## src/rtl/result_display_pkg.sv

```systemverilog
// result_display_pkg
//   Shared constants for the result display block:
//   - DEPTH_DEFAULT  : default number of history entries
//   - SEG_DASH       : segment pattern for "-"     ({g,f,e,d,c,b,a}, active-low)
//   - SEG_BLANK      : segment pattern with all segments off
//   - HEX_SEG_TABLE  : hex digit 0..F to active-low 7-segment code
package result_display_pkg;

  localparam int DEPTH_DEFAULT = 8;

  localparam logic [6:0] SEG_DASH  = 7'b0111111;
  localparam logic [6:0] SEG_BLANK = 7'b1111111;

  // Element [n] is the code for hex digit n (element 0 is the rightmost).
  localparam logic [15:0][6:0] HEX_SEG_TABLE = {
    7'b0001110,  // F
    7'b0000110,  // E
    7'b0100001,  // d
    7'b1000110,  // C
    7'b0000011,  // b
    7'b0001000,  // A
    7'b0010000,  // 9
    7'b0000000,  // 8
    7'b1111000,  // 7
    7'b0000010,  // 6
    7'b0010010,  // 5
    7'b0011001,  // 4
    7'b0110000,  // 3
    7'b0100100,  // 2
    7'b1111001,  // 1
    7'b1000000   // 0
  };

endpackage

```

## src/rtl/result_display_hex_to_seg7.sv

```systemverilog
// hex_to_seg7
//   Purely combinational hex digit to 7-segment decoder.
//   Ports:
//     i_hex : 4-bit hex digit
//     o_seg : segments {g,f,e,d,c,b,a}, active-low
module hex_to_seg7
  import result_display_pkg::*;
(
  input  logic [3:0] i_hex,
  output logic [6:0] o_seg
);

  assign o_seg = HEX_SEG_TABLE[i_hex];

endmodule

```

## src/rtl/result_display.sv

```systemverilog
// result_display
//   Keeps a circular history of processor results and shows one entry on a
//   4-digit multiplexed 7-segment display. The user can browse back through
//   older entries; the decimal point of digit 0 lights while browsing.
//   Ports:
//     clk_in      : system clock, rising edge
//     reset       : synchronous, active-high
//     result_in   : 16-bit result value
//     capture     : strobe, store result_in into history
//     browse_prev : strobe, step to the older entry
//     browse_next : strobe, step to the newer entry
//     anode       : digit enables, active-low, one-hot-low
//     seg         : segments {g,f,e,d,c,b,a}, active-low
//     dp          : decimal point, active-low
//     entry_idx   : current browse offset (0 = newest)
module result_display
  import result_display_pkg::*;
#(
  parameter int REFRESH_DIV = 50000,       // clk_in cycles per digit slot, >= 2
  parameter int DEPTH       = DEPTH_DEFAULT // history entries, power of two, >= 2
) (
  input  logic        clk_in,
  input  logic        reset,
  input  logic [15:0] result_in,
  input  logic        capture,
  input  logic        browse_prev,
  input  logic        browse_next,
  output logic [3:0]  anode,
  output logic [6:0]  seg,
  output logic        dp,
  output logic [2:0]  entry_idx
);

  localparam int PTR_W = $clog2(DEPTH);
  localparam int CNT_W = PTR_W + 1;
  localparam int REF_W = $clog2(REFRESH_DIV);

  // History and browse state
  logic [15:0]      r_mem [DEPTH];
  logic [PTR_W-1:0] r_wr_ptr;
  logic [CNT_W-1:0] r_count;
  logic [PTR_W-1:0] r_offset;

  logic [CNT_W-1:0] w_count_cap;
  logic [PTR_W-1:0] w_offset_cap;
  logic [PTR_W-1:0] w_offset_next;
  logic [PTR_W-1:0] w_rd_addr;

  // Display value pipeline
  logic [15:0] r_value;
  logic        r_empty;

  // Scan state
  logic [REF_W-1:0] r_refresh;
  logic [1:0]       r_digit_sel;
  logic             r_rst_d;
  logic [3:0]       r_anode;
  logic [6:0]       r_seg;
  logic             r_dp;

  logic [3:0] w_nibble;
  logic [6:0] w_seg_code;

  // Capture is applied first, then at most one browse step on the result.
  always_comb begin
    w_count_cap  = r_count;
    w_offset_cap = r_offset;
    if (capture) begin
      if (r_count != CNT_W'(DEPTH)) begin
        w_count_cap = r_count + CNT_W'(1);
      end
      // Track the same entry while browsing: it moved one step further back.
      if (r_offset != '0 && ({1'b0, r_offset} + CNT_W'(1)) < w_count_cap) begin
        w_offset_cap = r_offset + PTR_W'(1);
      end
    end

    w_offset_next = w_offset_cap;
    if (browse_prev && !browse_next) begin
      if (w_count_cap != '0 && ({1'b0, w_offset_cap} + CNT_W'(1)) < w_count_cap) begin
        w_offset_next = w_offset_cap + PTR_W'(1);
      end
    end else if (browse_next && !browse_prev) begin
      if (w_offset_cap != '0) begin
        w_offset_next = w_offset_cap - PTR_W'(1);
      end
    end
  end

  always_ff @(posedge clk_in) begin
    if (reset) begin
      r_wr_ptr <= '0;
      r_count  <= '0;
      r_offset <= '0;
    end else begin
      if (capture) begin
        r_wr_ptr <= r_wr_ptr + PTR_W'(1);
      end
      r_count  <= w_count_cap;
      r_offset <= w_offset_next;
    end
  end

  // Pointer arithmetic wraps naturally because DEPTH is a power of two.
  assign w_rd_addr = r_wr_ptr - PTR_W'(1) - r_offset;

  // Block RAM with registered read. Reading from the current pointer/offset
  // makes the shown value follow any event one cycle later.
  always_ff @(posedge clk_in) begin
    if (capture && !reset) begin
      r_mem[r_wr_ptr] <= result_in;
    end
    r_value <= r_mem[w_rd_addr];
  end

  // Empty flag is delayed alongside r_value so the two stay aligned.
  always_ff @(posedge clk_in) begin
    if (reset) begin
      r_empty <= 1'b1;
    end else begin
      r_empty <= (r_count == '0);
    end
  end

  // Refresh divider and digit select
  always_ff @(posedge clk_in) begin
    if (reset) begin
      r_refresh   <= '0;
      r_digit_sel <= '0;
    end else if (r_refresh == REF_W'(REFRESH_DIV - 1)) begin
      r_refresh   <= '0;
      r_digit_sel <= r_digit_sel + 2'd1;
    end else begin
      r_refresh   <= r_refresh + REF_W'(1);
    end
  end

  assign w_nibble = r_value[{r_digit_sel, 2'b00} +: 4];

  hex_to_seg7 u_hex_to_seg7 (
    .i_hex (w_nibble),
    .o_seg (w_seg_code)
  );

  // Outputs stay blank while reset is held and for one cycle afterwards.
  always_ff @(posedge clk_in) begin
    r_rst_d <= reset;
    if (reset || r_rst_d) begin
      r_anode <= 4'b1111;
      r_seg   <= SEG_BLANK;
      r_dp    <= 1'b1;
    end else begin
      r_anode <= ~(4'b0001 << r_digit_sel);
      r_seg   <= r_empty ? SEG_DASH : w_seg_code;
      r_dp    <= !(r_digit_sel == 2'd0 && r_offset != '0);
    end
  end

  assign anode     = r_anode;
  assign seg       = r_seg;
  assign dp        = r_dp;
  assign entry_idx = 3'(r_offset);

endmodule

```

## config.mk

```make
export PLATFORM = ihp-sg13g2
export DESIGN_NAME = result_display
export DESIGN_NICKNAME = d
export VERILOG_FILES = /design/src/rtl/result_display_pkg.sv /design/src/rtl/result_display_hex_to_seg7.sv /design/src/rtl/result_display.sv
export SDC_FILE = /design/constraint.sdc
export NUM_CORES = 1
export LEC_CHECK = 0
export ABC_AREA = 1
export BUFFER_PORTS_ARGS = -buffer_cell sg13g2_buf_2
export CAP_MARGIN = 20
export CORE_MARGIN = 25
export CORE_UTILIZATION = 65
export DETAILED_ROUTE_END_ITERATION = 6
export GPL_ROUTABILITY_DRIVEN = 0
export GPL_TIMING_DRIVEN = 0
export PLACE_DENSITY = 0.87
export SYNTH_ARGS = -nofsm -noshare
export SYNTH_HDL_FRONTEND = slang
export SYNTH_SLANG_ARGS = --single-unit
```

## constraint.sdc

```tcl
create_clock -name clk_in -period 3.2 [get_ports clk_in]
set_input_delay 0.16 -clock clk_in [delete_from_list [all_inputs] [get_ports clk_in]]
set_output_delay 0.16 -clock clk_in [all_outputs]
set_load 0.02 [all_outputs]
```

==> metrics.yaml, run 1 <==
timing_hold_violations_final: 0
mappedNetlistArea_sq_um: 16200
grt_pass1_wl_mm: 51.49
dieWidth_um: 207.9
post_drt_via_cell_ratio: 5.928
peakVddDrop_mv: 3.586
post_route_cells_drive_above_1_share_pct: 10.23
vias_in_the_first_global_route: 7635
fin_tns_setup_ns: 0
fp-row-count: 41
portBuffers: 35
violated_checks: "max-fanout violations"
cts-root-to-sink-buffers: 3
min-delay-path-class: "input pin to flip-flop"
fill_cells: 988
clk_transition_reported_paths_ns: 0.03
crit_top_cell: "sg13g2_buf_1"
static-leakage-power_nw: 417.2
synth_top_cell_by_area: "sg13g2_dfrbpq_1"
avgSynthCellArea_sq_um: 16.00
cp_arrival_ns: 2.57
grt_antenna_before_repair: 0
cp-end-kind: "flip-flop"
via_count: 7938
drv_cap: 0
globalRouteTotalUtil_pct: 10.32
transition_time_of_the_tightest_slew_check_pin_ns: 0.3305
setup_viol: 0
design.die.area_sq_um: 43220
cts_htree_levels: 5
overflow: 0
ioPinCount: 36
final_routed_wire_length_divided_by_cell_count_um: 24.56
layout_min_cycle_time_ns: 2.336
worst_path_largest_cell_delay_ns: 0.23
remaining_drc_errors: 0
clk_latency_ns: 0.37
floorplan.die.height_um: 207.9
start_util_pct: 66.41
final_nets: 1356
grt_start_max_net_pins: 17
crit_path_cell_trace: "buf_16, buf_1, inv_1, nand2_1, nand2b_1, o21ai_1, nand2b_1, nand2_1, buf_1, buf_1, buf_1, buf_1, nand2b_1, nand3_1, o21ai_1, mux2_1"
antenna_cells_inserted: 0
placed_area_sq_um: 18230
metal4RoutedLength_mm: 2.682
drt-pass1-iter-count: 5
synthDominantCellAreaShare_pct: 56.23
synth.distinct_cells: 32
post-route-cell-area_sq_um: 19780
run_status: "complete, but fails checks"
fanout_violations: 1
power.density_nw_per_um2: 368.3
setup.worst_path.start_class: "flip-flop"
finalClockSkew_ns: 0.004493
dr_wl_metal3_mm: 12.72
tap_cells: 0
post_synth_inst_count: 1013
rsz0062_at_grt: "no"
syn_to_final_growth_pct: 22.07
report.final.slew_viol_count: 0
min_period_over_period_pct: 72.99
drt-metal2-wl_mm: 17.46
cts_buffers: 49
crit_path_max_fanout: 8
first_iter_violations: 622
fmaxAchievable_mhz: 428.1
place_hpwl_mm: 24.78
synthesis.yosys.warnings: 1
cp_slowest_cell: "sg13g2_dfrbpq_1"
synth.area.top_cells: "sg13g2_dfrbpq_1 (56%), sg13g2_o21ai_1 (12%), sg13g2_nand2_1 (8.5%)"
detail_route.wirelength_mm: 32.89
setup.worst_path.class: "flip-flop to flip-flop"
ant_nets: 0
cts.root.buffer_cell: "sg13g2_buf_8"
synth_seq_area_share_pct: 56.23
clkSinkCount: 186
tritoncts: "built"
crit_required_ns: 3.44
max-slew-margin-rel_pct: 86.82
post_synthesis_register_bit_count: 186
coreArea_sq_um: 24400
[synthesized netlist by cell type]
cell,n
sg13g2_a21o_1,1
sg13g2_a21oi_1,10
sg13g2_a21oi_2,3
sg13g2_a22oi_1,4
sg13g2_and2_1,2
sg13g2_and3_1,1
sg13g2_buf_1,52
sg13g2_buf_16,1
sg13g2_buf_2,1
sg13g2_buf_4,1
sg13g2_buf_8,1
sg13g2_dfrbpq_1,186
sg13g2_inv_1,49
sg13g2_inv_2,7
sg13g2_inv_4,2
sg13g2_mux2_1,16
sg13g2_nand2_1,189
sg13g2_nand2_2,25
sg13g2_nand2b_1,71
sg13g2_nand3_1,54
sg13g2_nand3b_1,1
sg13g2_nand4_1,2
sg13g2_nor2_1,82
sg13g2_nor2_2,5
sg13g2_nor2b_1,4
sg13g2_nor2b_2,6
sg13g2_nor3_1,18
sg13g2_nor3_2,1
sg13g2_nor4_1,2
sg13g2_o21ai_1,208
sg13g2_tiehi,1
sg13g2_xnor2_1,7
[where the power goes]
part	switching (mW)	internal, mW
logic	0.853	0.520
registers	0.102	3.60
clock network	0.727	1.49
[flip-flops by register name, summed over array words and instances, names as in the netlist, 2 cells and up]
register	count
r_mem	128
r_refresh	16
r_value	16
seg	7
anode	4
r_count	4
entry_idx	3
r_wr_ptr	3
r_digit_sel	2
[layout make-up]
type	instances	area [sq um]	area share [%]
Sequential cell	186	9112	46.06
Timing Repair Buffer	86	696.7	3.522
Clock buffer	49	1504	7.604
Buffer	56	469.9	2.376
Tie cell	186	1350	6.824
Multi-Input combinational cell	712	6276	31.73
Clock inverter	6	32.66	0.1651
Inverter	58	339.3	1.715
[cell usage in the layout (no fill, tap or decap), types with 2 or more instances in the layout]
| cell | n |
|---|---|
| sg13g2_a21oi_1 | 10 |
| sg13g2_a21oi_2 | 3 |
| sg13g2_a22oi_1 | 4 |
| sg13g2_and2_1 | 2 |
| sg13g2_buf_1 | 102 |
| sg13g2_buf_16 | 17 |
| sg13g2_buf_2 | 36 |
| sg13g2_buf_8 | 34 |
| sg13g2_dfrbpq_1 | 186 |
| sg13g2_inv_1 | 55 |
| sg13g2_inv_2 | 7 |
| sg13g2_inv_4 | 2 |
| sg13g2_mux2_1 | 16 |
| sg13g2_nand2_1 | 189 |
| sg13g2_nand2_2 | 25 |
| sg13g2_nand2b_1 | 71 |
| sg13g2_nand3_1 | 54 |
| sg13g2_nand4_1 | 2 |
| sg13g2_nor2_1 | 82 |
| sg13g2_nor2_2 | 5 |
| sg13g2_nor2b_1 | 4 |
| sg13g2_nor2b_2 | 6 |
| sg13g2_nor3_1 | 18 |
| sg13g2_nor4_1 | 2 |
| sg13g2_o21ai_1 | 208 |
| sg13g2_tiehi | 186 |
| sg13g2_xnor2_1 | 7 |
[worst paths after layout]
kind | startpoint | end | slack (ns) | cells after the start
setup / recovery | entry_idx[0] | r_value[7] | 0.86 | 16
setup reg to reg | entry_idx[0] | r_value[7] | 0.86 | 16
hold / removal | browse_next | entry_idx[2] | 0.10 | 4
hold reg to reg | r_mem[0][3] | r_mem[0][3] | 0.29 | 2
[critical path, delay by kind of cell, from the launching register on]
| kind | cells | cell delay (ns) |
|---|---|---|
| compound gates | 2 | 0.18 |
| mux | 1 | 0.18 |
| simple gates | 6 | 0.47 |
| flops | 1 | 0.23 |
| buf+inv | 7 | 1.14 |
[cell families (layout without fill, tap and decap cells)]
logic type	after synthesis	count (layout)	share of synthesized area, %
and+or+nand+nor	463	463	23.49
AOI/OAI and AO/OA	226	226	12.82
DFF	186	186	56.23
buffers and inverters	114	255	4.994
muxes	16	16	1.792
xor gates and xnor gates	7	7	0.6270
other	1	186	0.04479
[per-layer routing]
metal | up-vias | part of all wire [%] | GRT usage (%)
Metal1 | 3939 | - | -
Metal3 | 380 | 39 | 14.26
Metal5 | - | 0.085 | 0
Metal2 | 3614 | 53 | 27.81
Metal4 | 5 | 8.2 | 0.8449
[timing repair]
action                                 4_1_cts  5_1_grt
hold buffers                                 1        0
endpoints found under the hold margin        1        0
setup buffers                                0        0
resized for setup                            0        0
[per-stage QoR]
stage	utilization [%]	instances	total power [mW]	setup slack [ns]	hold WS [ns]
after CTS	81.07	1339	7.271	0.9073	0.07750
after global placement	73.22	1233	4.946	1.381	0.2744
after floorplan	-	1198	4.632	1.609	0.1922
after global routing	81.07	1339	7.551	0.6870	0.1047
final	81.07	1339	7.286	0.8643	0.1031
after detailed placement	74.70	1283	5.054	0.9585	0.2790
Power figures use the tool's default switching activity.
==> inputs of run 2 (changes only) <==
Settings changed: CORE_UTILIZATION 65 to 61, PLACE_DENSITY 0.87 to 0.82.
Clock period 3.2 ns to 2.2 ns, I/O delays scaled along.
==> run 2 against run 1 <==
Against the previous run: the run still ends with max-fanout violations unresolved; die area increased by 5.0%; clock skew up 0.010 ns; final area increased by 0.28%; highest routed layer is now Metal4.
==> metrics.yaml, run 2 (same netlist as run 1, synthesis figures left out) <==
run_status: "complete, but fails checks"
violated_checks: "max-fanout violations"
cp-end-kind: "flip-flop"
vias_in_the_first_global_route: 7728
fin_worst_hold_slack_ns: 0.06100
cts-root-to-sink-buffers: 3
ioPinCount: 36
dr_wl_metal3_mm: 12.58
fanout_violations: 1
grt_pass1_wl_mm: 51.13
cts.root.buffer_cell: "sg13g2_buf_8"
report.final.slew_viol_count: 0
setup.worst_path.start_class: "flip-flop"
final_routed_wire_length_divided_by_cell_count_um: 24.18
worst_path_largest_cell_delay_ns: 0.22
placed_area_sq_um: 18230
mostFrequentLayoutCells: "sg13g2_o21ai_1 (208), sg13g2_nand2_1 (189), sg13g2_dfrbpq_1 (186), sg13g2_tiehi (186), sg13g2_buf_1 (87)"
cts_buffers: 49
design.die.area_sq_um: 45360
start_util_pct: 62.91
metal4RoutedLength_mm: 1.885
min-delay-path-class: "input pin to flip-flop"
syn_to_final_growth_pct: 22.42
clkSinkCount: 186
portBuffers: 35
ant_nets: 0
fin_tns_setup_ns: 0
numPlacedInstances: 1283
critical-path-top-delay-family: "buffers and inverters"
setup.worst_path.class: "flip-flop to flip-flop"
first_iter_violations: 509
drt-metal2-wl_mm: 17.91
antenna_cells_inserted: 0
max-slew-margin-rel_pct: 85.09
overflow: 0
postCtsSetupBuffers: 0
cts_htree_levels: 5
coreArea_sq_um: 25760
power.density_nw_per_um2: 534.9
crit_path_max_fanout: 8
layout_commonest_cell: "sg13g2_o21ai_1"
cp_slowest_cell: "sg13g2_dfrbpq_1"
timing.critical_path.buf_inv: 7
final_cell_utilization_of_the_core_pct: 77.01
place_hpwl_mm: 24.20
crit_top_cell: "sg13g2_o21ai_1"
grt_start_max_net_pins: 17
post_route_cells_drive_above_1_share_pct: 11.43
post_drt_via_cell_ratio: 5.757
top_register: "r_mem"
static-leakage-power_nw: 496.6
crit_path_cell_trace: "buf_16, buf_2, inv_1, nand2_1, nand2b_1, o21ai_1, nand2b_1, nand2_1, buf_1, buf_2, buf_1, buf_4, o21ai_1, o21ai_1, mux2_1"
fp-row-count: 42
tritoncts: "built"
drv_cap: 0
tap_cells: 0
peakVddDrop_mv: 7.289
drt-pass1-iter-count: 5
fill_cells: 1106
post-route-cell-area_sq_um: 19840
grt_antenna_before_repair: 0
cp_arrival_ns: 2.34
clk_latency_ns: 0.38
layout.cells.non_filler: 1339
floorplan.die.height_um: 213.0
largest_register_ffs: 128
detail_route.wirelength_mm: 32.38
globalRouteTotalUtil_pct: 9.687
finalClockSkew_ns: 0.01479
final_nets: 1356
reg_top3: "r_mem: 128 flops, r_refresh: 16 flops, r_value: 16 flops"
layout_min_cycle_time_ns: 2.084
via_count: 7708
clk_transition_reported_paths_ns: 0.03
dieWidth_um: 213.0
crit_required_ns: 2.46
setup_viol: 0
min_period_over_period_pct: 94.72
transition_time_of_the_tightest_slew_check_pin_ns: 0.3740
remaining_drc_errors: 0
timing_hold_violations_final: 0
fmaxAchievable_mhz: 479.9
run 2: changes by cell type in the layout (fill, tap and decap cells not counted):
| cell | before | now |
|---|---|---|
| sg13g2_buf_1 | 102 | 87 |
| sg13g2_inv_2 | 7 | 8 |
| sg13g2_buf_2 | 36 | 46 |
| sg13g2_inv_1 | 55 | 54 |
| sg13g2_buf_4 | 1 | 6 |
run 2: timing repair:
item	in CTS	in global routing
pin swaps	0	1
resized for setup	9	12
cloned	0	0
hold buffers	1	0
endpoints found under the setup margin	16	15
hold endpoints to repair	1	0
run 2: stage by stage:
stage	setup slack [ns]	total power [mW]
after floorplan	0.6091	6.737
after global placement	0.3608	7.209
after detailed placement	-0.03815	7.339
after CTS	0.03976	10.58
after global routing	-0.008247	11.02
final	0.1162	10.61
run 2: area by class of cell:
cell class	instances	area, sq um	area share, %
plain buffers	56	471.7	2.378
clock buffers	49	1504	7.583
inverters	58	341.1	1.720
multi-input cells	712	6276	31.64
clock inverters	6	32.66	0.1646
repair buffers	86	749.3	3.778
tie cells	186	1350	6.805
flip-flops and latches	186	9112	45.93
run 2: final timing paths:
path | startpoint | end | slack [ns] | depth (start not counted)
max reg2reg | entry_idx[0] | r_value[4] | 0.12 | 15
min | result_in[8] | r_mem[0][8] | 0.06 | 3
min reg2reg | r_refresh[0] | r_refresh[0] | 0.28 | 1
max | entry_idx[0] | r_value[4] | 0.12 | 15
run 2: where the power goes:
group	internal, mW	switching [mW]
logic	0.797	1.22
registers	5.23	0.150
clock network	2.17	1.05
total	8.19	2.42
run 2: per-layer routing:
metal | part of all wire, % | vias up | global-route usage [%]
Metal5 | 0 | - | 0
Metal4 | 5.8 | 0 | 0.7173
Metal3 | 39 | 292 | 13.88
Metal2 | 55 | 3485 | 25.50
Metal1 | - | 3931 | -
run 2: worst register-to-register path, stage by stage, from the launching register on:
cell and delay (ns):
sg13g2_dfrbpq_1 0.22, sg13g2_buf_16 0.10, sg13g2_buf_2 0.12, sg13g2_inv_1 0.09, sg13g2_nand2_1 0.10, sg13g2_nand2b_1 0.11, sg13g2_o21ai_1 0.06, sg13g2_nand2b_1 0.09
sg13g2_nand2_1 0.09, sg13g2_buf_1 0.12, sg13g2_buf_2 0.14, sg13g2_buf_1 0.13, sg13g2_buf_4 0.15, sg13g2_o21ai_1 0.07, sg13g2_o21ai_1 0.22, sg13g2_mux2_1 0.15
